Note: the PDK is modified. The flow below ran on IHP SG13G2 with a modified .lib file, in which the cells' delays, pin capacitances and power were randomly rescaled. The results are therefore not those of the original IHP SG13G2. The other PDK files (.lef, .gds, wire RC) are unchanged.

[src/rtl/vga_plot_sink.sv]
// Receiving end of the CPU VGA plot interface: buffers plot requests in a small FIFO,
// turns them into linear framebuffer writes, and runs full-screen clear sweeps.
module vga_plot_sink #(
  parameter int unsigned WIDTH  = 160,
  parameter int unsigned HEIGHT = 120,
  parameter int unsigned DEPTH  = 4
) (
  input  logic        clock,
  input  logic        reset,
  input  logic        plot,
  input  logic [14:0] plot_color,
  input  logic [7:0]  plot_x,
  input  logic [6:0]  plot_y,
  output logic        plot_ready,
  input  logic        clear_req,
  input  logic [14:0] clear_color,
  output logic        fb_we,
  output logic [14:0] fb_addr,
  output logic [14:0] fb_data,
  input  logic        fb_wait,
  output logic        busy,
  output logic        clear_done,
  output logic        oob_flag
);

  localparam int unsigned AW = 15;
  localparam int unsigned DW = 15;
  localparam int unsigned PW = (DEPTH > 1) ? $clog2(DEPTH) : 1;
  localparam int unsigned NW = PW + 1;
  localparam logic [AW-1:0] LAST_ADDR = AW'(WIDTH * HEIGHT - 1);

  typedef enum logic [0:0] {RUN, CLEAR} state_t;

  typedef struct packed {
    logic [DW-1:0] color;
    logic [AW-1:0] addr;
  } entry_t;

  state_t        state, state_nxt;
  entry_t        mem [DEPTH];
  logic [PW-1:0] wr_ptr, wr_ptr_nxt, rd_ptr, rd_ptr_nxt;
  logic [NW-1:0] count, count_nxt;
  logic          fb_we_nxt, clear_done_nxt, oob_flag_nxt;
  logic [AW-1:0] fb_addr_nxt, sweep_addr, sweep_addr_nxt;
  logic [DW-1:0] fb_data_nxt, clr_color, clr_color_nxt;
  logic          last_issued, last_issued_nxt;

  logic          in_range_c, accept_c, flush_c, push_c, pop_c, out_free_c;
  logic [AW-1:0] plot_addr_c;
  entry_t        head_c;

  assign plot_ready = (count < NW'(DEPTH));
  assign busy       = (state == CLEAR) || (count != '0) || fb_we;

  // y*160 + x as shift-and-add; bounded by the range check so it never overflows
  assign plot_addr_c = (AW'(plot_y) << 7) + (AW'(plot_y) << 5) + AW'(plot_x);
  assign in_range_c  = (32'(plot_x) < WIDTH) && (32'(plot_y) < HEIGHT);
  assign accept_c    = plot && plot_ready;
  assign out_free_c  = !fb_we || !fb_wait;
  assign flush_c     = (state == RUN) && clear_req;
  assign push_c      = accept_c && in_range_c && !flush_c;
  assign pop_c       = (state == RUN) && !clear_req && out_free_c && (count != '0);
  assign head_c      = mem[rd_ptr];

  // FIFO storage; contents need no reset since count gates every read
  always_ff @(posedge clock) begin
    if (push_c) mem[wr_ptr] <= '{color: plot_color, addr: plot_addr_c};
  end

  // Next-state and registered-output logic
  always_comb begin
    state_nxt       = state;
    wr_ptr_nxt      = wr_ptr;
    rd_ptr_nxt      = rd_ptr;
    count_nxt       = count;
    fb_we_nxt       = fb_we;
    fb_addr_nxt     = fb_addr;
    fb_data_nxt     = fb_data;
    clear_done_nxt  = 1'b0;
    oob_flag_nxt    = oob_flag;
    clr_color_nxt   = clr_color;
    sweep_addr_nxt  = sweep_addr;
    last_issued_nxt = last_issued;

    if (out_free_c) fb_we_nxt = 1'b0;
    if (accept_c && !in_range_c) oob_flag_nxt = 1'b1;
    if (push_c) wr_ptr_nxt = wr_ptr + PW'(1);
    if (pop_c)  rd_ptr_nxt = rd_ptr + PW'(1);
    count_nxt = count + NW'(push_c) - NW'(pop_c);

    unique case (state)
      RUN: begin
        if (clear_req) begin
          state_nxt       = CLEAR;
          wr_ptr_nxt      = '0;
          rd_ptr_nxt      = '0;
          count_nxt       = '0;
          oob_flag_nxt    = 1'b0;
          clr_color_nxt   = clear_color;
          sweep_addr_nxt  = '0;
          last_issued_nxt = 1'b0;
        end else if (pop_c) begin
          fb_we_nxt   = 1'b1;
          fb_addr_nxt = head_c.addr;
          fb_data_nxt = head_c.color;
        end
      end
      CLEAR: begin
        if (out_free_c) begin
          if (last_issued) begin
            // final sweep write is being accepted this cycle
            state_nxt      = RUN;
            clear_done_nxt = 1'b1;
          end else begin
            fb_we_nxt       = 1'b1;
            fb_addr_nxt     = sweep_addr;
            fb_data_nxt     = clr_color;
            sweep_addr_nxt  = sweep_addr + AW'(1);
            last_issued_nxt = (sweep_addr == LAST_ADDR);
          end
        end
      end
      default: state_nxt = RUN;
    endcase
  end

  always_ff @(posedge clock or posedge reset) begin
    if (reset) begin
      state       <= RUN;
      wr_ptr      <= '0;
      rd_ptr      <= '0;
      count       <= '0;
      fb_we       <= 1'b0;
      fb_addr     <= '0;
      fb_data     <= '0;
      clear_done  <= 1'b0;
      oob_flag    <= 1'b0;
      clr_color   <= '0;
      sweep_addr  <= '0;
      last_issued <= 1'b0;
    end else begin
      state       <= state_nxt;
      wr_ptr      <= wr_ptr_nxt;
      rd_ptr      <= rd_ptr_nxt;
      count       <= count_nxt;
      fb_we       <= fb_we_nxt;
      fb_addr     <= fb_addr_nxt;
      fb_data     <= fb_data_nxt;
      clear_done  <= clear_done_nxt;
      oob_flag    <= oob_flag_nxt;
      clr_color   <= clr_color_nxt;
      sweep_addr  <= sweep_addr_nxt;
      last_issued <= last_issued_nxt;
    end
  end

endmodule

[config.mk]
export PLATFORM = ihp-sg13g2
export DESIGN_NAME = vga_plot_sink
export DESIGN_NICKNAME = d
export VERILOG_FILES = /design/src/rtl/vga_plot_sink.sv
export SDC_FILE = /design/constraint.sdc
export NUM_CORES = 1
export LEC_CHECK = 0
export BUFFER_PORTS_ARGS = -buffer_cell sg13g2_buf_2
export CORE_MARGIN = 20
export CORE_UTILIZATION = 53
export CTS_CLUSTER_SIZE = 5
export DETAILED_ROUTE_END_ITERATION = 7
export LIB_FILES = /design/modified/sg13g2_stdcell_typ_1p20V_25C.lib
export MAX_ROUTING_LAYER = Metal4
export PLACE_DENSITY = 0.83
export SLEW_MARGIN = 40
export SYNTH_ARGS = -nofsm -noshare
export SYNTH_HDL_FRONTEND = slang
export SYNTH_SLANG_ARGS = --single-unit
[constraint.sdc]
create_clock -name clock -period 1.6 [get_ports clock]
set_input_delay 0.24 -clock clock [delete_from_list [all_inputs] [get_ports clock]]
set_output_delay 0.24 -clock clock [all_outputs]
set_load 0.02 [all_outputs]
[ihp-sg13g2_excerpts/config.mk]
# Some lines of ihp-sg13g2/config.mk
# A value set with ?= is a default, which the design's own settings replace.
export DONT_USE_CELLS += \
sg13g2_lgcp_1 \
sg13g2_sighold \
sg13g2_slgcp_1 \
sg13g2_dfrbp_2
export IO_PLACER_V ?= Metal2
export IO_PLACER_H ?= Metal3
export MIN_ROUTING_LAYER    ?= Metal2
export MAX_ROUTING_LAYER    ?= Metal5
[ihp-sg13g2_excerpts/tech.lef]
# Some lines of ihp-sg13g2/lef/sg13g2_tech.lef
LAYER Metal2
  TYPE ROUTING ;
  DIRECTION VERTICAL ;
  PITCH 0.48 ;
  WIDTH 0.20 ;
END Metal2
LAYER Metal3
  TYPE ROUTING ;
  DIRECTION HORIZONTAL ;
  PITCH 0.42 ;
  WIDTH 0.20 ;
END Metal3
LAYER Metal4
  TYPE ROUTING ;
  DIRECTION VERTICAL ;
  PITCH 0.48 ;
  WIDTH 0.20 ;
END Metal4
LAYER Metal5
  TYPE ROUTING ;
  DIRECTION HORIZONTAL ;
  PITCH 0.42 ;
  WIDTH 0.20 ;
END Metal5
# Some lines of ihp-sg13g2/lef/sg13g2_stdcell.lef
SITE CoreSite
  CLASS CORE ;
  SIZE 0.48 BY 3.78 ;
END CoreSite
[ihp-sg13g2_excerpts/setRC.tcl]
# Some lines of ihp-sg13g2/setRC.tcl
# kohm/um and pF/um, for estimates until the routed wires are extracted.
set_layer_rc -layer Metal2 -resistance 2.53519E-03 -capacitance 1.69121E-04
set_layer_rc -layer Metal3 -resistance 1.54329E-03 -capacitance 1.82832E-04
set_layer_rc -layer Metal4 -resistance 6.31424E-04 -capacitance 1.66454E-04
set_layer_rc -layer Metal5 -resistance 6.84051E-04 -capacitance 8.57431E-05
set_wire_rc -signal -resistance 2.07259E-03 -capacitance 1.73072E-04
set_wire_rc -clock -resistance 2.48603E-03 -capacitance 1.44812E-04
[ihp-sg13g2_excerpts/modified/cells.lib]
/* modified .lib (not the original values) */
/* An excerpt, not the whole library; the values are the modified ones that the flow read. It holds,
   for a selection of cell families, the type with the most total area after synthesis of the first
   run. Some cells of the worst setup path after layout of the first run are included. Some of that
   path's arcs have their delay table, with only the index points near the path's slews and loads.
   Where several tables fit an arc's edges, the slowest sets its delay; tables that set no delay on
   this path are left out. The other tables are samples, cut to their first index points. Everything
   else is left out. */
/* /design/modified/sg13g2_stdcell_typ_1p20V_25C.lib (modified) */
library (sg13g2_stdcell_typ_1p20V_25C) {
  delay_model : table_lookup;
  capacitive_load_unit (1,pf);
  leakage_power_unit : "1pW";
  time_unit : "1ns";
  voltage_unit : "1V";
  nom_voltage : 1.2;
  power_lut_template (POWER_7x7ds1) {
    variable_1 : input_transition_time;
    variable_2 : total_output_net_capacitance;
  }
  lu_table_template (TIMING_DELAY_7x7ds1) {
    variable_1 : input_net_transition;
    variable_2 : total_output_net_capacitance;
  }
  power_lut_template (passive_POWER_7x1ds1) {
    variable_1 : input_transition_time;
  }
  cell (sg13g2_a21oi_1) {
    area : 9.072;
    cell_leakage_power : 203.769;
    pin (Y) {
      direction : "output";
      function : "!((A1*A2)+B1)";
      timing () {
        related_pin : "A1";
        timing_sense : negative_unate;
        timing_type : combinational;
        cell_rise (TIMING_DELAY_7x7ds1) {
          index_1 ("0.0186, 0.0966");
          index_2 ("0.001, 0.0234");
          values ( \
            "0.0492557, 0.187638", \
            "0.0762802, 0.22172" \
          );
        }
      }
      internal_power () {
        related_pin : "B1";
        rise_power (POWER_7x7ds1) {
          index_1 ("0.0186, 0.0966, 0.174");
          index_2 ("0.001, 0.0234, 0.039");
          values ( \
            "0.00324103, 0.00388768, 0.00382803", \
            "0.00315512, 0.00352801, 0.00359743", \
            "0.00337768, 0.00341738, 0.00350338" \
          );
        }
      }
    }
    pin (A1) {
      direction : "input";
      capacitance : 0.00316462;
    }
    pin (A2) {
      direction : "input";
      capacitance : 0.00320196;
    }
    pin (B1) {
      direction : "input";
      capacitance : 0.0030222;
    }
  }
  cell (sg13g2_and2_1) {
    area : 9.072;
    cell_leakage_power : 198.158;
    pin (X) {
      direction : "output";
      function : "(A*B)";
      timing () {
        related_pin : "A";
        timing_sense : positive_unate;
        timing_type : combinational;
        cell_rise (TIMING_DELAY_7x7ds1) {
          index_1 ("0.0186, 0.0966, 0.174");
          index_2 ("0.001, 0.0234");
          values ( \
            "0.0397785, 0.0810492", \
            "0.0590923, 0.100947", \
            "0.0717666, 0.114117" \
          );
        }
      }
    }
    pin (A) {
      direction : "input";
      capacitance : 0.00266969;
    }
    pin (B) {
      direction : "input";
      capacitance : 0.00266293;
    }
  }
  cell (sg13g2_buf_1) {
    area : 7.2576;
    cell_leakage_power : 159.96;
    pin (X) {
      direction : "output";
      function : "A";
    }
    pin (A) {
      direction : "input";
      capacitance : 0.00264817;
    }
  }
  cell (sg13g2_buf_2) {
    area : 9.072;
    pin (X) {
      direction : "output";
      function : "A";
      timing () {
        related_pin : "A";
        timing_sense : positive_unate;
        timing_type : combinational;
        cell_rise (TIMING_DELAY_7x7ds1) {
          index_1 ("0.174, 0.3294");
          index_2 ("0.001, 0.0468, 0.078");
          values ( \
            "0.110669, 0.179003, 0.22016", \
            "0.143624, 0.215934, 0.256421" \
          );
        }
      }
    }
    pin (A) {
      direction : "input";
      capacitance : 0.00306453;
    }
  }
  cell (sg13g2_dfrbpq_1) {
    area : 48.9888;
    cell_leakage_power : 934.244;
    pin (Q) {
      direction : "output";
      function : "IQ";
      timing () {
        related_pin : "CLK";
        timing_sense : non_unate;
        timing_type : rising_edge;
        cell_fall (TIMING_DELAY_7x7ds1) {
          index_1 ("0.0186, 0.0966");
          index_2 ("0.001, 0.0234, 0.039, 0.0648");
          values ( \
            "0.117257, 0.15893, 0.185236, 0.228653", \
            "0.145839, 0.187608, 0.214018, 0.257413" \
          );
        }
      }
    }
    pin (CLK) {
      direction : "input";
      capacitance : 0.00371137;
      internal_power () {
        rise_power (passive_POWER_7x1ds1) {
          index_1 ("0.0186, 0.0966");
          values ( \
            "0.0165702, 0.0159907" \
          );
        }
      }
    }
    pin (D) {
      direction : "input";
      capacitance : 0.00190229;
    }
    pin (RESET_B) {
      direction : "input";
      capacitance : 0.00681612;
    }
    ff (IQ,IQN) {
      clear : "RESET_B'";
      clocked_on : "CLK";
      next_state : "D";
    }
  }
  cell (sg13g2_inv_1) {
    area : 5.4432;
    cell_leakage_power : 105.215;
    pin (Y) {
      direction : "output";
      function : "!(A)";
      timing () {
        related_pin : "A";
        timing_sense : negative_unate;
        timing_type : combinational;
        cell_rise (TIMING_DELAY_7x7ds1) {
          index_1 ("0.0186, 0.0966");
          index_2 ("0.001, 0.0234, 0.039");
          values ( \
            "0.0168631, 0.0696155, 0.105072", \
            "0.0326634, 0.104451, 0.14132" \
          );
        }
      }
    }
    pin (A) {
      direction : "input";
      capacitance : 0.00349829;
    }
  }
  cell (sg13g2_mux2_1) {
    area : 18.144;
    cell_leakage_power : 354.728;
    pin (X) {
      direction : "output";
      function : "(!S*A0)+(S*A1)";
      timing () {
        related_pin : "S";
        timing_sense : negative_unate;
        timing_type : combinational;
        when : "(A0 * !A1)";
        cell_fall (TIMING_DELAY_7x7ds1) {
          index_1 ("0.0186, 0.0966, 0.174");
          index_2 ("0.001, 0.0234, 0.039");
          values ( \
            "0.098411, 0.145326, 0.170976", \
            "0.122114, 0.168978, 0.194715", \
            "0.137219, 0.183999, 0.209841" \
          );
        }
      }
      internal_power () {
        related_pin : "S";
        rise_power (POWER_7x7ds1) {
          index_1 ("0.0186, 0.0966, 0.174");
          index_2 ("0.001, 0.0234");
          values ( \
            "0.0162474, 0.0169287", \
            "0.0160839, 0.0167306", \
            "0.0160281, 0.0165481" \
          );
        }
      }
    }
    pin (A0) {
      direction : "input";
      capacitance : 0.00367033;
    }
    pin (A1) {
      direction : "input";
      capacitance : 0.00380769;
    }
    pin (S) {
      direction : "input";
      capacitance : 0.00666641;
    }
  }
  cell (sg13g2_nand2_1) {
    area : 7.2576;
    cell_leakage_power : 164.929;
    pin (Y) {
      direction : "output";
      function : "!(A*B)";
    }
    pin (A) {
      direction : "input";
      capacitance : 0.00357855;
    }
    pin (B) {
      direction : "input";
      capacitance : 0.00369287;
    }
  }
  cell (sg13g2_nand3_1) {
    area : 9.072;
    pin (Y) {
      direction : "output";
      function : "!(A*B*C)";
      timing () {
        related_pin : "A";
        timing_sense : negative_unate;
        timing_type : combinational;
        cell_fall (TIMING_DELAY_7x7ds1) {
          index_1 ("0.0966, 0.174");
          index_2 ("0.001, 0.0234");
          values ( \
            "0.0485944, 0.151957", \
            "0.0599432, 0.17663" \
          );
        }
      }
    }
    pin (A) {
      direction : "input";
      capacitance : 0.00357091;
    }
    pin (B) {
      direction : "input";
      capacitance : 0.00373177;
    }
    pin (C) {
      direction : "input";
      capacitance : 0.00369417;
    }
  }
  cell (sg13g2_nor2_1) {
    area : 7.2576;
    cell_leakage_power : 94.5328;
    pin (Y) {
      direction : "output";
      function : "!(A+B)";
    }
    pin (A) {
      direction : "input";
      capacitance : 0.00386166;
    }
    pin (B) {
      direction : "input";
      capacitance : 0.00370721;
    }
  }
  cell (sg13g2_nor2b_1) {
    area : 9.072;
    pin (Y) {
      direction : "output";
      function : "!(A+!B_N)";
      timing () {
        related_pin : "A";
        timing_sense : negative_unate;
        timing_type : combinational;
        cell_rise (TIMING_DELAY_7x7ds1) {
          index_1 ("0.0186, 0.0966");
          index_2 ("0.001, 0.0234");
          values ( \
            "0.0399139, 0.189939", \
            "0.0658271, 0.229797" \
          );
        }
      }
    }
    pin (A) {
      direction : "input";
      capacitance : 0.00371282;
    }
    pin (B_N) {
      direction : "input";
      capacitance : 0.00287773;
    }
  }
  cell (sg13g2_o21ai_1) {
    area : 9.072;
    cell_leakage_power : 176.03;
    pin (Y) {
      direction : "output";
      function : "!((A1+A2)*B1)";
      timing () {
        related_pin : "A1";
        timing_sense : negative_unate;
        timing_type : combinational;
        cell_rise (TIMING_DELAY_7x7ds1) {
          index_1 ("0.0186, 0.0966");
          index_2 ("0.001, 0.0234");
          values ( \
            "0.0474575, 0.158775", \
            "0.0676973, 0.181783" \
          );
        }
      }
    }
    pin (A1) {
      direction : "input";
      capacitance : 0.00441673;
    }
    pin (A2) {
      direction : "input";
      capacitance : 0.00437619;
    }
    pin (B1) {
      direction : "input";
      capacitance : 0.00420462;
    }
  }
  cell (sg13g2_or3_1) {
    area : 12.7008;
    cell_leakage_power : 149.965;
    pin (X) {
      direction : "output";
      function : "(A+B+C)";
      timing () {
        related_pin : "A";
        timing_sense : positive_unate;
        timing_type : combinational;
        cell_rise (TIMING_DELAY_7x7ds1) {
          index_1 ("0.0186, 0.0966, 0.174");
          index_2 ("0.001, 0.0234");
          values ( \
            "0.0451895, 0.0925379", \
            "0.0738094, 0.121434", \
            "0.0932673, 0.141656" \
          );
        }
      }
    }
    pin (A) {
      direction : "input";
      capacitance : 0.00256829;
    }
    pin (B) {
      direction : "input";
      capacitance : 0.00250235;
    }
    pin (C) {
      direction : "input";
      capacitance : 0.00237905;
    }
  }
  cell (sg13g2_tiehi) {
    area : 7.2576;
    cell_leakage_power : 95.2284;
    pin (L_HI) {
      direction : "output";
      function : "1";
    }
  }
  cell (sg13g2_xnor2_1) {
    area : 14.5152;
    cell_leakage_power : 181.133;
    pin (Y) {
      direction : "output";
      function : "!(A^B)";
      timing () {
        related_pin : "A";
        timing_sense : non_unate;
        timing_type : combinational;
        cell_rise (TIMING_DELAY_7x7ds1) {
          index_1 ("0.0186, 0.0966, 0.174");
          index_2 ("0.001, 0.0234");
          values ( \
            "0.0543961, 0.186415", \
            "0.0819378, 0.218583", \
            "0.0990472, 0.246367" \
          );
        }
      }
    }
    pin (A) {
      direction : "input";
      capacitance : 0.00646506;
    }
    pin (B) {
      direction : "input";
      capacitance : 0.00585156;
    }
  }
}
# results with the modified .lib
Word-level counts from Yosys, hierarchy flattened

Memories as Yosys holds them, arrays and structs flattened.
Index checks and enable logic that the tools add are counted.

Bits in registers: 72
Bits in writable memories: 120
Bits of input ports: 50
Output and inout bits: 35
Word-level logic and storage cells: 96
Memories: 1

Memories:

| memory | words | width | read ports | clocked after Yosys merged registers in | write ports | line | text |
|---|---|---|---|---|---|---|---|
| mem    | 4     | 30    | 1          | 0                                       | 1           | 40   | `entry_t mem [DEPTH];` |

$add $sub $neg: 7
$lt $le $gt $ge: 3
Equality and inequality tests: 6
Multiplexer cells: 44
Bitwise gates (word level): 1
Reductions and logical operators: 22

Operators by type and width:

| kind                    | count |
|---|---|
| $mux W15                | 11 |
| $pmux W15 S2            | 3 |
| $mux W1                 | 19 |
| $add A14 B12 Y15        | 1 |
| $add A15 B1 Y15 const B | 1 |
| $add A15 B8 Y15         | 1 |
| $eq A15 B15 Y1 const B  | 1 |
| $mux W2                 | 6 |
| $logic_and A1 B1 Y1     | 9 |
| $lt A8 B8 Y1 const B    | 1 |
| $ne A2 B2 Y1 const B    | 4 |
| $lt A7 B7 Y1 const B    | 1 |
| $mux W3                 | 2 |
| $pmux W1 S2             | 3 |
| $logic_not A1 Y1        | 5 |
| $add A2 B1 Y2 const B   | 2 |
| $reduce_and A2 Y1       | 2 |
| $reduce_and A4 Y1       | 1 |
| $add A3 B1 Y3           | 1 |
| $logic_or A1 B1 Y1      | 3 |
| $lt A3 B3 Y1 const B    | 1 |
| $reduce_and A3 Y1       | 1 |
| $reduce_bool A3 Y1      | 1 |
| $sub A3 B1 Y3           | 1 |
| 2 further kinds         | 2 |

Logic depth before layout (Yosys ltp)

Gate-level depths: netlist of the first run.

Word-level depth: 8
Gate-level depth with buffers: 10
Mapped depth without buffers: 7

Least setup slack after synthesis of the first run

OpenSTA, ideal clock, no wires.

Path type: input port to flip-flop
Start: input plot_x[5]
End: memory mem[1][11] (netlist name)
Setup time: 0.104 ns
Arrival time: 1.347 ns
Data required time: 1.496 ns
Path slack: 0.149 ns
Stages on the path: 8
Buffers on the path: 1
Path through: buf_8 > nand3_1 > a221oi_1 > nor3_1 > a221oi_1 > a21oi_2 > nor4_2 > a21oi_1

Cells in the longest elaborated chain, start to end: 6
Elaborated cells on any way between the ends: 7
Those cells by class: add/sub (1); order compare (1); mux (2); reduce/logical (3)

RTL lines:

| element                          | line | text |
|---|---|---|
| from (decl)                      | 12   | `input logic [7:0] plot_x,` |
| $lt A8 B8 Y1                     | 57   | `assign in_range_c = (32'(plot_x) < WIDTH) && (32'(plot_y) < HEIGHT);` |
| $logic_and A1 B1 Y1              | 57   |  |
| $logic_and A1 B1 Y1 (2 in a row) | 61   | `assign push_c = accept_c && in_range_c && !flush_c;` |
| $mux W1                          | 67   | `if (push_c) mem[wr_ptr] <= '{color: plot_color, addr: plot_addr_c};` |
| $mux W1 (implied by the code)    | 67   |  |
| to (decl)                        | 40   |  |

Parallel ways exist; a longest one is shown, timed or not.

Final worst setup path of the first run

Start: register count[2]
End: memory mem[1][21] (netlist name)

Cells in the longest elaborated chain, start to end: 6

RTL lines:

| element                          | line | text |
|---|---|---|
| from (decl)                      | 42   | `logic [NW-1:0] count, count_nxt;` |
| from (signal assigned)           | 145  | `count <= count_nxt;` |
| $lt A3 B3 Y1                     | 52   | `assign plot_ready = (count < NW'(DEPTH));` |
| $logic_and A1 B1 Y1              | 58   | `assign accept_c = plot && plot_ready;` |
| $logic_and A1 B1 Y1 (2 in a row) | 61   |  |
| $mux W1                          | 67   |  |
| $mux W1 (implied by the code)    | 67   |  |

No other way between the ends.

Use of the excerpt's cells after synthesis of the first run

Cells by type:

| cell type                     | count | area (um^2) |
|---|---|---|
| dfrbpq_1                      | 192   | 9405.8 |
| mux2_1                        | 96    | 1741.8 |
| a21oi_1                       | 81    | 734.8 |
| nor2_1                        | 81    | 587.9 |
| o21ai_1                       | 55    | 499.0 |
| nand2_1                       | 58    | 420.9 |
| buf_1                         | 51    | 370.1 |
| nor2b_1                       | 39    | 353.8 |
| xnor2_1                       | 19    | 275.8 |
| nand3_1                       | 19    | 172.4 |
| buf_2                         | 8     | 72.6 |
| inv_1                         | 12    | 65.3 |
| and2_1                        | 7     | 63.5 |
| or3_1                         | 3     | 38.1 |
| tiehi                         | 1     | 7.3 |
| types not in the excerpt (17) | 94    | 1986.7 |
| total                         | 816   | 16795.8 |

Slew, load and delay along the final worst setup path of the first run

With extracted wires. A load is pins plus wire; the timer also models wire resistance, so a delay can differ from the table's value at that load.

Path type: flip-flop to flip-flop
Launch clock arrival: 0.3664 ns

Arcs:

| cell type | timing arc | transitions | input wire delay (ns) | input slew (ns) | fanout | load capacitance (pF) | arc delay (ns) | output arrival (ns) |
|---|---|---|---|---|---|---|---|---|
| dfrbpq_1  | CLK->Q     | rise->fall  | 0.0000                | 0.0270          | 5      | 0.0354                | 0.1821         | 0.5485 |
| nor2b_1   | A->Y       | fall->rise  | 0.0004                | 0.0864          | 2      | 0.0101                | 0.1280         | 0.6769 |
| nand3_1   | A->Y       | rise->fall  | 0.0001                | 0.1206          | 2      | 0.0124                | 0.1068         | 0.7837 |
| buf_1     | A->X       | fall->fall  | 0.0002                | 0.0938          | 7      | 0.0435                | 0.1742         | 0.9581 |
| nor4_1    | D->Y       | fall->rise  | 0.0006                | 0.1310          | 2      | 0.0091                | 0.2300         | 1.1887 |
| buf_2     | A->X       | rise->rise  | 0.0001                | 0.2499          | 5      | 0.0355                | 0.1793         | 1.3681 |
| buf_4     | A->X       | rise->rise  | 0.0005                | 0.0808          | 8      | 0.0789                | 0.1566         | 1.5252 |
| mux2_1    | S->X       | rise->fall  | 0.0026                | 0.0883          | 1      | 0.0055                | 0.1290         | 1.6568 |

Arrival time: 1.6568 ns
Data required time: 1.8830 ns
Path slack: 0.2262 ns

# results with the modified .lib
==> impl_results.rst, run 1 <==
.. list-table::
   :header-rows: 1

   * - Metric
     - Value
   * - CTS Buffer Depth
     - 3
   * - Worst-path fanout max
     - 8
   * - Critical path arrival
     - 1.66 ns
   * - Failing checks
     - fanout limit
   * - Total count of hold-check failures in the final report
     - 0
   * - Average wire length per cell after detail routing
     - 27.3 um
   * - All-layer global routing usage
     - 11.7%
   * - Yosys top cell area share
     - 56.0%
   * - PostCTS Resize Cnt
     - 0
   * - Highest Clock Rate
     - 0.728 GHz
   * - Tightest slew margin relative to the limit
     - 86.6%
   * - Routed wire length
     - 30200 um
   * - Number of placement rows
     - 46
   * - Max capacitance violation total
     - 0
   * - Tot Pwr
     - 24.2 mW
   * - Initial antenna violation count
     - 0
   * - Number of buffers created by CTS
     - 49
   * - Post-CTS setup-driven buffer insertion count
     - 0
   * - Share of layout cells above drive strength 1
     - 15.1%
   * - GPL Wtd Cong
     - 0.621
   * - Critical path's top delay family
     - buffers and inverters
   * - Iteration count of the initial detailed-routing pass
     - 5
   * - Post-DR vias/cell
     - 6.05
   * - Setup tns final
     - 0 ns
   * - Crit path buffers/inverters
     - 3
   * - TAP cells
     - 0
   * - Final critical-path required period
     - 1.37 ns
   * - CTS tree
     - done
   * - Area of the mapped netlist
     - 16800 um^2
   * - Clock latency of the later-clocked register in the worst-skew pair
     - 0.37 ns
   * - DR DRC count
     - 0
   * - CP Capture Point
     - mem[1][21]
   * - Worst Min Path Start
     - clear_req
   * - Area of the die
     - 47500 um^2
   * - WP depth
     - 7
   * - Die span in y
     - 218 um
   * - Result of the run
     - finished with violations
   * - Commonest cells in the netlist
     - sg13g2_dfrbpq_1 (192), sg13g2_mux2_1 (96), sg13g2_a21oi_1 (81), sg13g2_nor2_1 (81), sg13g2_nand2_1 (58)
   * - Slowest cell on crit path
     - sg13g2_nor4_1
   * - Origin of the worst setup path
     - count[2]
   * - Largest clock skew in the final design
     - 0.00440 ns
   * - Net total in the final layout
     - 1158
   * - Depth of the CTS H-tree
     - 5
   * - Clock-pin slew on the worst setup and hold paths
     - 0.03 ns
   * - Max-fanout violation count
     - 1
   * - Half-perimeter wire length after detailed placement
     - 22800 um
   * - Leak Pwr
     - 1320 nW
   * - Worst Reg2Reg Path Length in Cells
     - 7
   * - Most frequent cell after synthesis
     - sg13g2_dfrbpq_1
   * - Period Utilization, post-route
     - 85.9%
   * - Highest ir drop seen on vdd
     - 16.3 mV
   * - Area growth from synthesis to final layout
     - 21.0%
   * - Startpoint type of the worst setup path
     - flop
   * - Via count of the first global-routing pass
     - 7143
   * - Cells after synthesis
     - 816
   * - Number of hold buffers added after CTS
     - 0
   * - Crit Path Class
     - reg2reg
   * - Number of inserted filler cells in the final layout
     - 1391
   * - Primary FF master, synth
     - sg13g2_dfrbpq_1
   * - Reg-to-reg critical path startpoint
     - count[2]
   * - Cell area power density
     - 1190 nW/um^2
   * - Io pins
     - 85
   * - Setup repair after global routing missed its margin
     - false
   * - YS warnings
     - 1
   * - Width of the die
     - 218 um
   * - Stage delay of the slowest cell on the critical path
     - 0.23 ns
   * - Final ANT Viol Nets
     - 0
   * - Number of sinks driven by the clock tree
     - 192
   * - Core Footprint
     - 30900 um^2
   * - Count of pins over their slew limit
     - 0
   * - Capturing point of the worst reg2reg path
     - mem[1][21]
   * - Total congestion overflow after global routing
     - 0
   * - Endpoint kind of the worst setup timing path
     - flop
   * - Hold Path Class
     - in2reg
   * - Cell taking the most area after synthesis
     - sg13g2_dfrbpq_1
   * - Slew at the pin closest to its max-slew limit
     - 0.336 ns
   * - Total of buffers placed on input and output ports
     - 84
   * - Avg Synthesized Cell Area
     - 20.6 um^2
   * - Wire length of the first global-routing pass
     - 47300 um
   * - Initial Utilization
     - 54.4%
   * - Final setup fails
     - 0
   * - Seq/Total Area, Yosys
     - 56.0%
   * - Worst-path cell chain
     - nor2b_1 > nand3_1 > buf_1 > nor4_1 > buf_2 > buf_4 > mux2_1
   * - Required arrival time at the worst endpoint
     - 1.88 ns
   * - Detailed router's first-iteration violation count
     - 395
   * - Clk Tree Root Cell
     - sg13g2_buf_8
   * - Distinct cell type count after synthesis
     - 32
   * - Flop and latch count out of synthesis
     - 192
   * - Antenna fix cells
     - 0
   * - Vias post-DR
     - 6689
   * - Worst reg2reg setup slack
     - 0.23 ns
   * - Biggest area contributors in the synthesized netlist
     - sg13g2_dfrbpq_1 (56%), sg13g2_mux2_1 (10%), sg13g2_mux4_1 (6.8%)
   * - Pin count of the biggest net entering global routing
     - 17
==> logic make-up (layout without fill, tap and decap cells) <==
kind of cell / count (synthesis) / after routing / share of synthesized area, %
muxes: 126 / 126 / 17.2
other: 1 / 120 / 0.0432
buffers and inverters: 77 / 248 / 3.72
and+or+nand+nor: 235 / 235 / 11.6
DFF: 192 / 192 / 56.0
xor gates and xnor gates: 34 / 34 / 2.94
AOI/OAI and AO/OA: 151 / 151 / 8.54
==> per-stage QoR <==
| step | utilization (%) | hold slack [ns] | setup WS (ns) | std cells | area (um^2) |
|---|---|---|---|---|---|
| 5_1_grt | 65.8 | 0.00363 | 0.0869 | 1106 | 20300 |
| 3_3_place_gp | 60.6 | 0.205 | 0.0558 | 1050 | 18700 |
| 6_report | 65.8 | 0.0238 | 0.226 | 1106 | 20300 |
| 3_5_place_dp | 60.6 | 0.208 | 0.0123 | 1050 | 18700 |
| 2_1_floorplan | - | 0.199 | 0.149 | 935 | 17700 |
| 4_1_cts | 65.4 | 0.00228 | 0.202 | 1099 | 20200 |
==> registers in the layout, indices dropped and copies added, names as in the netlist, 2 cells and up <==
name / cells
count: 3
mem: 120
wr_ptr: 2
sweep_addr: 15
fb_addr: 15
rd_ptr: 2
fb_data: 15
clr_color: 15
==> worst reg2reg max path: stages, from the launching register on <==
cell	delay (ns)
sg13g2_dfrbpq_1	0.18
sg13g2_nor2b_1	0.13
sg13g2_nand3_1	0.11
sg13g2_buf_1	0.17
sg13g2_nor4_1	0.23
sg13g2_buf_2	0.18
sg13g2_buf_4	0.16
sg13g2_mux2_1	0.13
==> power by group <==
group	switching, mW	total, mW	internal, mW
clock	1.68	7.39	5.71
sequential	0.720	13.7	13.0
combinational	0.949	3.09	2.14
total	3.35	24.2	20.8
==> metal layers <==
layer	wire, um	vias to the layer above	GRT usage (%)
Metal4	607	0	0.0740
Metal1	-	3494	-
Metal5	0	-	-
Metal2	15700	3074	20.8
Metal3	13900	121	13.8
==> worst min path at each step <==
stage          cells after the start             to
2_1_floorplan                      2     mem[1][10]
3_3_place_gp                       2      mem[2][7]
3_5_place_dp                       2     mem[3][10]
4_1_cts                            2   clr_color[1]
5_1_grt                            2   clr_color[8]
6_report                           2  sweep_addr[0]
==> layout make-up <==
type | count | area (um^2) | area share, %
Clock buffer | 49 | 1500 | 7.40
Multi-Input combinational cell | 546 | 6760 | 33.3
Tie cell | 120 | 871 | 4.29
Inverter | 13 | 74.4 | 0.366
Sequential cell | 192 | 9410 | 46.3
Timing Repair Buffer | 186 | 1710 | 8.41
==> cell usage in the layout (no fill, tap or decap), drive strengths merged <==
cell type    count
buf            228
dfrbpq         192
tiehi          120
mux2            96
a21oi           83
nor2            81
nand2           58
o21ai           55
nor2b           39
mux4            30
nand3           19
xnor2           19
xor2            15
inv             13
nor3             9
and2             7
dlygate4sd3      7
nand2b           6
a221oi           6
a21o             5
nor4             5
nand4            4
or3              3
and4             3
a22oi            2
nand3b           1
No activity file was read; power rests on OpenSTA's default activity.
==> run 2: changes to the inputs <==
--- a/config.mk
+++ b/config.mk
@@ -5,6 +5,7 @@
 export SDC_FILE = /design/constraint.sdc
 export NUM_CORES = 1
 export LEC_CHECK = 0
+export ABC_AREA = 1
 export BUFFER_PORTS_ARGS = -buffer_cell sg13g2_buf_2
 export CORE_MARGIN = 20
 export CORE_UTILIZATION = 53
# results with the modified .lib
==> run 2 against run 1 <==
Sequential cell count did not move; global-route usage is 1.1 points higher; sequential power up 11%; clock skew increased by 0.0042 ns; final area is 0.53% higher; worst setup slack lost 0.052 ns; the flow still finishes with violations (fanout limit); synthesized cell count up 27%; via count up 17%; power grew 20%.
==> impl_results.rst, run 2 <==
.. list-table::
   :header-rows: 1

   * - Metric
     - Value
   * - Worst reg2reg setup slack
     - 0.19 ns
   * - Die span in y
     - 219 um
   * - Clk pwr share
     - 25.6%
   * - Most frequent cell after synthesis
     - sg13g2_nand2_1
   * - Highest ir drop seen on vdd
     - 19.8 mV
   * - Most common cell after layout, fill and taps aside
     - sg13g2_nand2_1
   * - Wire length of the first global-routing pass
     - 52300 um
   * - Area growth from synthesis to final layout
     - 20.5%
   * - Crit Path Class
     - in2reg
   * - Origin of the worst setup path
     - fb_wait
   * - Iteration count of the initial detailed-routing pass
     - 5
   * - GPL Wtd Cong
     - 0.621
   * - DR DRC count
     - 0
   * - Period Utilization, post-route
     - 89.1%
   * - Slew at the pin closest to its max-slew limit
     - 0.312 ns
   * - Post-CTS setup-driven buffer insertion count
     - 0
   * - Final critical-path required period
     - 1.43 ns
   * - Antenna fix cells
     - 0
   * - Cells after synthesis
     - 1034
   * - Reg-to-reg critical path startpoint
     - count[2]
   * - Setup tns final
     - 0 ns
   * - Critical path's top delay family
     - buffers and inverters
   * - CTS Buffer Depth
     - 3
   * - Core Footprint
     - 31000 um^2
   * - Tightest slew margin relative to the limit
     - 87.6%
   * - Most frequent cells in the layout
     - sg13g2_nand2_1 (241), sg13g2_dfrbpq_1 (192), sg13g2_o21ai_1 (150)
   * - Half-perimeter wire length after detailed placement
     - 25000 um
   * - Slowest cell on crit path
     - sg13g2_dlygate4sd3_1
   * - Stage delay of the slowest cell on the critical path
     - 0.34 ns
   * - Cell area power density
     - 1420 nW/um^2
   * - Metal3 demand-to-capacity share in global routing
     - 14.4%
   * - Result of the run
     - finished with violations
   * - Post-DR vias/cell
     - 5.79
   * - Internal power contribution
     - 23.2 mW
   * - Failing checks
     - fanout limit
   * - Startpoint type of the worst setup path
     - input port
   * - Pin count of the biggest net entering global routing
     - 17
   * - Cell taking the most area after synthesis
     - sg13g2_dfrbpq_1
   * - Depth of the CTS H-tree
     - 5
   * - Leak Pwr
     - 1320 nW
   * - Via count of the first global-routing pass
     - 7949
   * - Initial Utilization
     - 54.6%
   * - Total count of hold-check failures in the final report
     - 0
   * - Hold Path Class
     - in2reg
   * - Biggest area contributors in the synthesized netlist
     - sg13g2_dfrbpq_1 (55%), sg13g2_nand2_1 (10%), sg13g2_o21ai_1 (8.0%)
   * - Number of flip-flops in the largest register
     - 120
   * - Total congestion overflow after global routing
     - 0
   * - Io pins
     - 85
   * - Setup repair after global routing missed its margin
     - false
   * - Tot Pwr
     - 29.0 mW
   * - Metal2 capacity usage during global routing
     - 23.4%
   * - Worst Hold Slack
     - 0.0337 ns
   * - Total of buffers placed on input and output ports
     - 84
   * - Final ANT Viol Nets
     - 0
   * - Max-fanout violation count
     - 1
   * - Share of layout cells above drive strength 1
     - 13.7%
   * - Cell repeated most along the worst path
     - sg13g2_buf_2
   * - Endpoint kind of the worst setup timing path
     - flop
   * - Flop pwr share
     - 52.3%
   * - Net total in the final layout
     - 1398
   * - Critical path arrival
     - 1.69 ns
   * - Worst Min Path Start
     - clear_color[11]
   * - Avg Synthesized Cell Area
     - 16.4 um^2
   * - Clk Tree Root Cell
     - sg13g2_buf_8
   * - Number of placement rows
     - 46
   * - Yosys top cell area share
     - 55.5%
   * - Clock latency of the later-clocked register in the worst-skew pair
     - 0.38 ns
   * - Distinct cell type count after synthesis
     - 34
   * - Count of pins over their slew limit
     - 0
   * - Vias post-DR
     - 7800
   * - YS warnings
     - 1
   * - Power dissipated by switching net loads
     - 5.80 mW
   * - Largest register by flop count
     - mem
   * - Flop and latch count out of synthesis
     - 192
   * - Average wire length per cell after detail routing
     - 24.8 um
   * - Share of power burned in combinational logic
     - 22.0%
   * - Area of the die
     - 47900 um^2
   * - Seq/Total Area, Yosys
     - 55.5%
   * - All-layer global routing usage
     - 12.8%
   * - Final setup fails
     - 0
   * - Largest clock skew in the final design
     - 0.00865 ns
   * - Width of the die
     - 219 um
   * - Number of buffers created by CTS
     - 49
   * - Most utilized layer in the global route result
     - Metal2
   * - Initial antenna violation count
     - 0
   * - Fraction of Metal4 tracks used by global routing
     - 0.285%
   * - Commonest cells in the netlist
     - sg13g2_nand2_1 (241), sg13g2_dfrbpq_1 (192), sg13g2_o21ai_1 (150)
   * - Number of sinks driven by the clock tree
     - 192
   * - Routed wire length
     - 33400 um
   * - Area of the mapped netlist
     - 17000 um^2
   * - Worst-path fanout max
     - 8
   * - Required arrival time at the worst endpoint
     - 1.87 ns
   * - CTS tree
     - done
   * - Highest Clock Rate
     - 0.701 GHz
   * - Number of inserted filler cells in the final layout
     - 1481
   * - Worst-path cell chain
     - dlygate4sd3_1 > buf_2 > nand2_2 > inv_1 > nor3_2 > o21ai_1 > nor2b_2 > buf_2 > buf_1 > nor2_1 > a21oi_1
   * - Clock-pin slew on the worst setup and hold paths
     - 0.03 ns
   * - Detailed router's first-iteration violation count
     - 449
   * - Switching Share
     - 20.0%
   * - Primary FF master, synth
     - sg13g2_dfrbpq_1
   * - Crit path buffers/inverters
     - 5
   * - Max capacitance violation total
     - 0
   * - TAP cells
     - 0
==> run 2: metal layers <==
metal	wire (um)	vias to the layer above
Metal3	14500	208
Metal1	-	4066
Metal2	17700	3526
Metal5	0	-
Metal4	1260	0
==> run 2: cells by family (layout without fill, tap and decap cells) <==
family | count (synthesis) | in the layout | synth area share [%]
buffers and inverters | 141 | 334 | 7.31
AO/OA/AOI/OAI | 222 | 222 | 11.9
XOR/XNOR | 13 | 13 | 1.11
flip-flops | 192 | 192 | 55.5
other | 1 | 120 | 0.0428
multiplexers | 26 | 26 | 2.78
AND/OR/NAND/NOR | 439 | 439 | 21.4
==> run 2: layout make-up <==
cell class                 instances  area (um^2)  area share, %
clock buffer                      49         1500           7.36
inverter                          79          477           2.34
multi-input combinational        700         6310           30.9
sequential                       192         9410           46.0
tie                              120          871           4.26
timing repair buffer             206         1870           9.14
==> run 2: metrics by stage <==
| step | util [%] | instances | worst slack (ns) | cell area, um^2 |
|---|---|---|---|---|
| after floorplan | - | 1153 | 0.398 | 17800 |
| after global placement | 60.2 | 1282 | 0.120 | 18700 |
| after detailed placement | 60.2 | 1283 | 0.0339 | 18700 |
| after CTS | 65.6 | 1342 | 0.211 | 20400 |
| after global routing | 65.8 | 1346 | 0.0345 | 20400 |
| final | 65.8 | 1346 | 0.174 | 20400 |
==> run 2: timing repair <==
action,CTS,global route
resized for setup,0,0
setup endpoints to repair,0,0
endpoints found under the hold margin,10,4
hold buffers,10,4
==> run 2: power by group through the flow <==
| stage | registers [mW] | logic, mW | clock network, mW |
|---|---|---|---|
| after global routing | 15.3 | 6.94 | 7.64 |
| after floorplan | 15.2 | 4.88 | 0 |
| final | 15.2 | 6.39 | 7.43 |
| after global placement | 15.2 | 6.02 | 0 |
| after detailed placement | 15.2 | 6.23 | 0 |
| after CTS | 15.2 | 6.33 | 7.44 |
==> run 2: path summary, 6_finish.rpt <==
kind                            endpoint  cells past startpoint
max in group asynchronous     fb_data[2]                      4
min in group asynchronous    fb_data[11]                      2
setup / recovery              fb_data[2]                     11
hold / removal             clr_color[11]                      2
setup reg to reg              fb_data[2]                      8
hold reg to reg               mem[0][29]                      2
==> run 3: changes to the inputs <==
--- a/config.mk
+++ b/config.mk
@@ -8,12 +8,12 @@
 export ABC_AREA = 1
 export BUFFER_PORTS_ARGS = -buffer_cell sg13g2_buf_2
 export CORE_MARGIN = 20
-export CORE_UTILIZATION = 53
+export CORE_UTILIZATION = 59
 export CTS_CLUSTER_SIZE = 5
 export DETAILED_ROUTE_END_ITERATION = 7
 export LIB_FILES = /design/modified/sg13g2_stdcell_typ_1p20V_25C.lib
 export MAX_ROUTING_LAYER = Metal4
-export PLACE_DENSITY = 0.83
+export PLACE_DENSITY = 0.87
 export SLEW_MARGIN = 40
 export SYNTH_ARGS = -nofsm -noshare
 export SYNTH_HDL_FRONTEND = slang
==> constraint.sdc (replaced) <==
create_clock -name clock -period 1.4 [get_ports clock]
set_input_delay 0.21 -clock clock [delete_from_list [all_inputs] [get_ports clock]]
set_output_delay 0.21 -clock clock [all_outputs]
set_load 0.02 [all_outputs]
# results with the modified .lib
==> run 3 against run 2 <==
The flow still finishes with violations (fanout limit); wire length up 4.4%; die area down 8.4%; hold slack better by 0.016 ns; clock skew up 0.013 ns; final cell count up 1.4%; critical path depth unchanged; register-to-register slack worse by 0.09 ns; sequential power up 14%; critical endpoint is now fb_data[8]; largest cell class unchanged; highest routed layer unchanged.
==> impl_results.rst, run 3 (synthesis results as in run 2) <==
.. list-table::
   :header-rows: 1

   * - Metric
     - Value
   * - Result of the run
     - finished with violations
   * - Failing checks
     - fanout limit
   * - TAP cells
     - 0
   * - Number of placed instances with taps included
     - 1294
   * - CTS tree
     - done
   * - Worst-path fanout max
     - 8
   * - Critical path arrival
     - 1.61 ns
   * - Clk Tree Root Cell
     - sg13g2_buf_8
   * - Share of layout cells above drive strength 1
     - 14.5%
   * - Clock-pin slew on the worst setup and hold paths
     - 0.03 ns
   * - Most common cell after layout, fill and taps aside
     - sg13g2_nand2_1
   * - Initial antenna violation count
     - 0
   * - Vias post-DR
     - 8105
   * - Slew at the pin closest to its max-slew limit
     - 0.306 ns
   * - Area growth from synthesis to final layout
     - 22.2%
   * - Io pins
     - 85
   * - Multi-input gate area
     - 6320 um^2
   * - Final standard cell area without fillers
     - 20700 um^2
   * - Number of flip-flops in the largest register
     - 120
   * - Clock latency of the later-clocked register in the worst-skew pair
     - 0.38 ns
   * - Number of sinks driven by the clock tree
     - 192
   * - Final critical-path required period
     - 1.35 ns
   * - Metal3 demand-to-capacity share in global routing
     - 16.0%
   * - Post-DR vias/cell
     - 5.94
   * - Period Utilization, post-route
     - 96.1%
   * - Worst Reg2Reg Path Length in Cells
     - 8
   * - Largest clock skew in the final design
     - 0.0218 ns
   * - Most utilized layer in the global route result
     - Metal2
   * - Final std cells w/o fill
     - 1365
   * - Highest ir drop seen on vdd
     - 22.8 mV
   * - Max-fanout violation count
     - 1
   * - Routed wire length
     - 34900 um
   * - CTS Buffer Depth
     - 3
   * - Required arrival time at the worst endpoint
     - 1.67 ns
   * - Total of buffers placed on input and output ports
     - 84
   * - Die span in y
     - 210 um
   * - Depth of the CTS H-tree
     - 5
   * - Via count of the first global-routing pass
     - 8066
   * - Largest register by flop count
     - mem
   * - Width of the die
     - 210 um
   * - Hold Path Class
     - in2reg
   * - Footprint of the flip-flops and latches
     - 9410 um^2
   * - Antenna fix cells
     - 0
   * - Number of buffers created by CTS
     - 49
   * - Detailed router's first-iteration violation count
     - 464
   * - Worst hold path stage count
     - 3
   * - Metal2 capacity usage during global routing
     - 27.4%
   * - Crit Path Class
     - in2reg
   * - GPL Wtd Cong
     - 0.650
   * - Most frequent cells in the layout
     - sg13g2_nand2_1 (241), sg13g2_dfrbpq_1 (191), sg13g2_o21ai_1 (150)
   * - Tightest slew margin relative to the limit
     - 87.8%
   * - Iteration count of the initial detailed-routing pass
     - 4
   * - Worst slack at placement
     - -0.0232 ns
   * - Cell area power density
     - 1620 nW/um^2
   * - Wire length of the first global-routing pass
     - 54800 um
   * - Total congestion overflow after global routing
     - 0
   * - Total count of hold-check failures in the final report
     - 0
   * - All-layer global routing usage
     - 14.7%
   * - Net total in the final layout
     - 1417
   * - Fraction of Metal4 tracks used by global routing
     - 0.221%
   * - Endpoint kind of the worst setup timing path
     - flop
   * - Startpoint type of the worst setup path
     - input port
   * - Count of pins over their slew limit
     - 0
   * - Number of inserted filler cells in the final layout
     - 1164
   * - Setup repair after global routing missed its margin
     - false
   * - Max capacitance violation total
     - 0
   * - Pin count of the biggest net entering global routing
     - 17
   * - DR DRC count
     - 0
   * - Final ANT Viol Nets
     - 0
   * - Highest Clock Rate
     - 0.743 GHz
   * - Number of placement rows
     - 44
   * - Average wire length per cell after detail routing
     - 25.5 um
   * - Area of the die
     - 43900 um^2
   * - Setup ws final
     - 0.0548 ns
   * - Initial Utilization
     - 60.3%
   * - Half-perimeter wire length after detailed placement
     - 25500 um
   * - Core Footprint
     - 28100 um^2
   * - Leak Pwr
     - 1020 nW
   * - Placed Area
     - 18900 um^2
   * - Final setup fails
     - 0
## run 3: cell count changes in the layout (fill, tap and decap cells not counted)
cell	change
sg13g2_nor3_1	-1
sg13g2_buf_8	+4
sg13g2_buf_1	+3
sg13g2_dfrbpq_2	+1
sg13g2_dfrbpq_1	-1
sg13g2_nor3_2	+1
sg13g2_nor2_1	-1
sg13g2_buf_2	+3
sg13g2_buf_4	+3
sg13g2_dlygate4sd3_1	+6
sg13g2_nor2_2	+1
## run 3: worst max-delay path: stages
cell and delay [ns]:
sg13g2_dlygate4sd3_1 0.34, sg13g2_buf_2 0.07, sg13g2_nand2_2 0.03, sg13g2_inv_1 0.05, sg13g2_nor3_2 0.15, sg13g2_o21ai_1 0.11, sg13g2_nor2b_2 0.15, sg13g2_buf_8 0.12
sg13g2_buf_1 0.15, sg13g2_nor2_1 0.08, sg13g2_a21oi_1 0.15
## run 3: cell type report
class / instances / area share, %
Clock buffer: 49 / 7.26
Inverter: 79 / 2.30
Multi-Input combinational cell: 700 / 30.5
Sequential cell: 192 / 45.4
Tie cell: 120 / 4.20
Timing Repair Buffer: 225 / 10.4
## run 3: report_power, final
part / internal [mW] / switching, mW
Sequential: 16.3 / 1.10
Clock: 6.53 / 2.01
Combinational: 3.81 / 3.72
## run 3: timing repair
action,in CTS,in global routing
setup buffers,0,2
endpoints found under the setup margin,0,50
resized for setup,0,5
endpoints found under the hold margin,17,7
hold buffers,17,3
## run 3: final timing paths
path                       startpoint              to  slack (ns)
max                           fb_wait      fb_data[8]        0.05
min                         plot_x[3]       mem[2][3]        0.05
max reg2reg                  count[2]      fb_data[8]        0.10
min reg2reg                mem[3][16]      mem[3][16]        0.22
max in group asynchronous       reset    clr_color[8]        0.84
min in group asynchronous       reset  sweep_addr[10]        0.07
## run 3: through the flow
stage	util [%]	total power [mW]	setup TNS, ns	hold WS (ns)
2_1_floorplan	-	22.9	0	0.200
3_3_place_gp	67.1	24.3	0	0.207
3_5_place_dp	67.1	24.7	-0.123	0.211
4_1_cts	73.5	33.3	0	0.00103
5_1_grt	73.8	34.5	0	0.00216
6_report	73.8	33.5	0	0.0494
## run 3: per-layer routing
layer / up-vias / wire length (um) / share of wire (%)
Metal3: 309 / 14900 / 43
Metal5: - / 0 / 0
Metal1: 4100 / - / -
Metal2: 3696 / 18200 / 52
Metal4: 0 / 1770 / 5.1
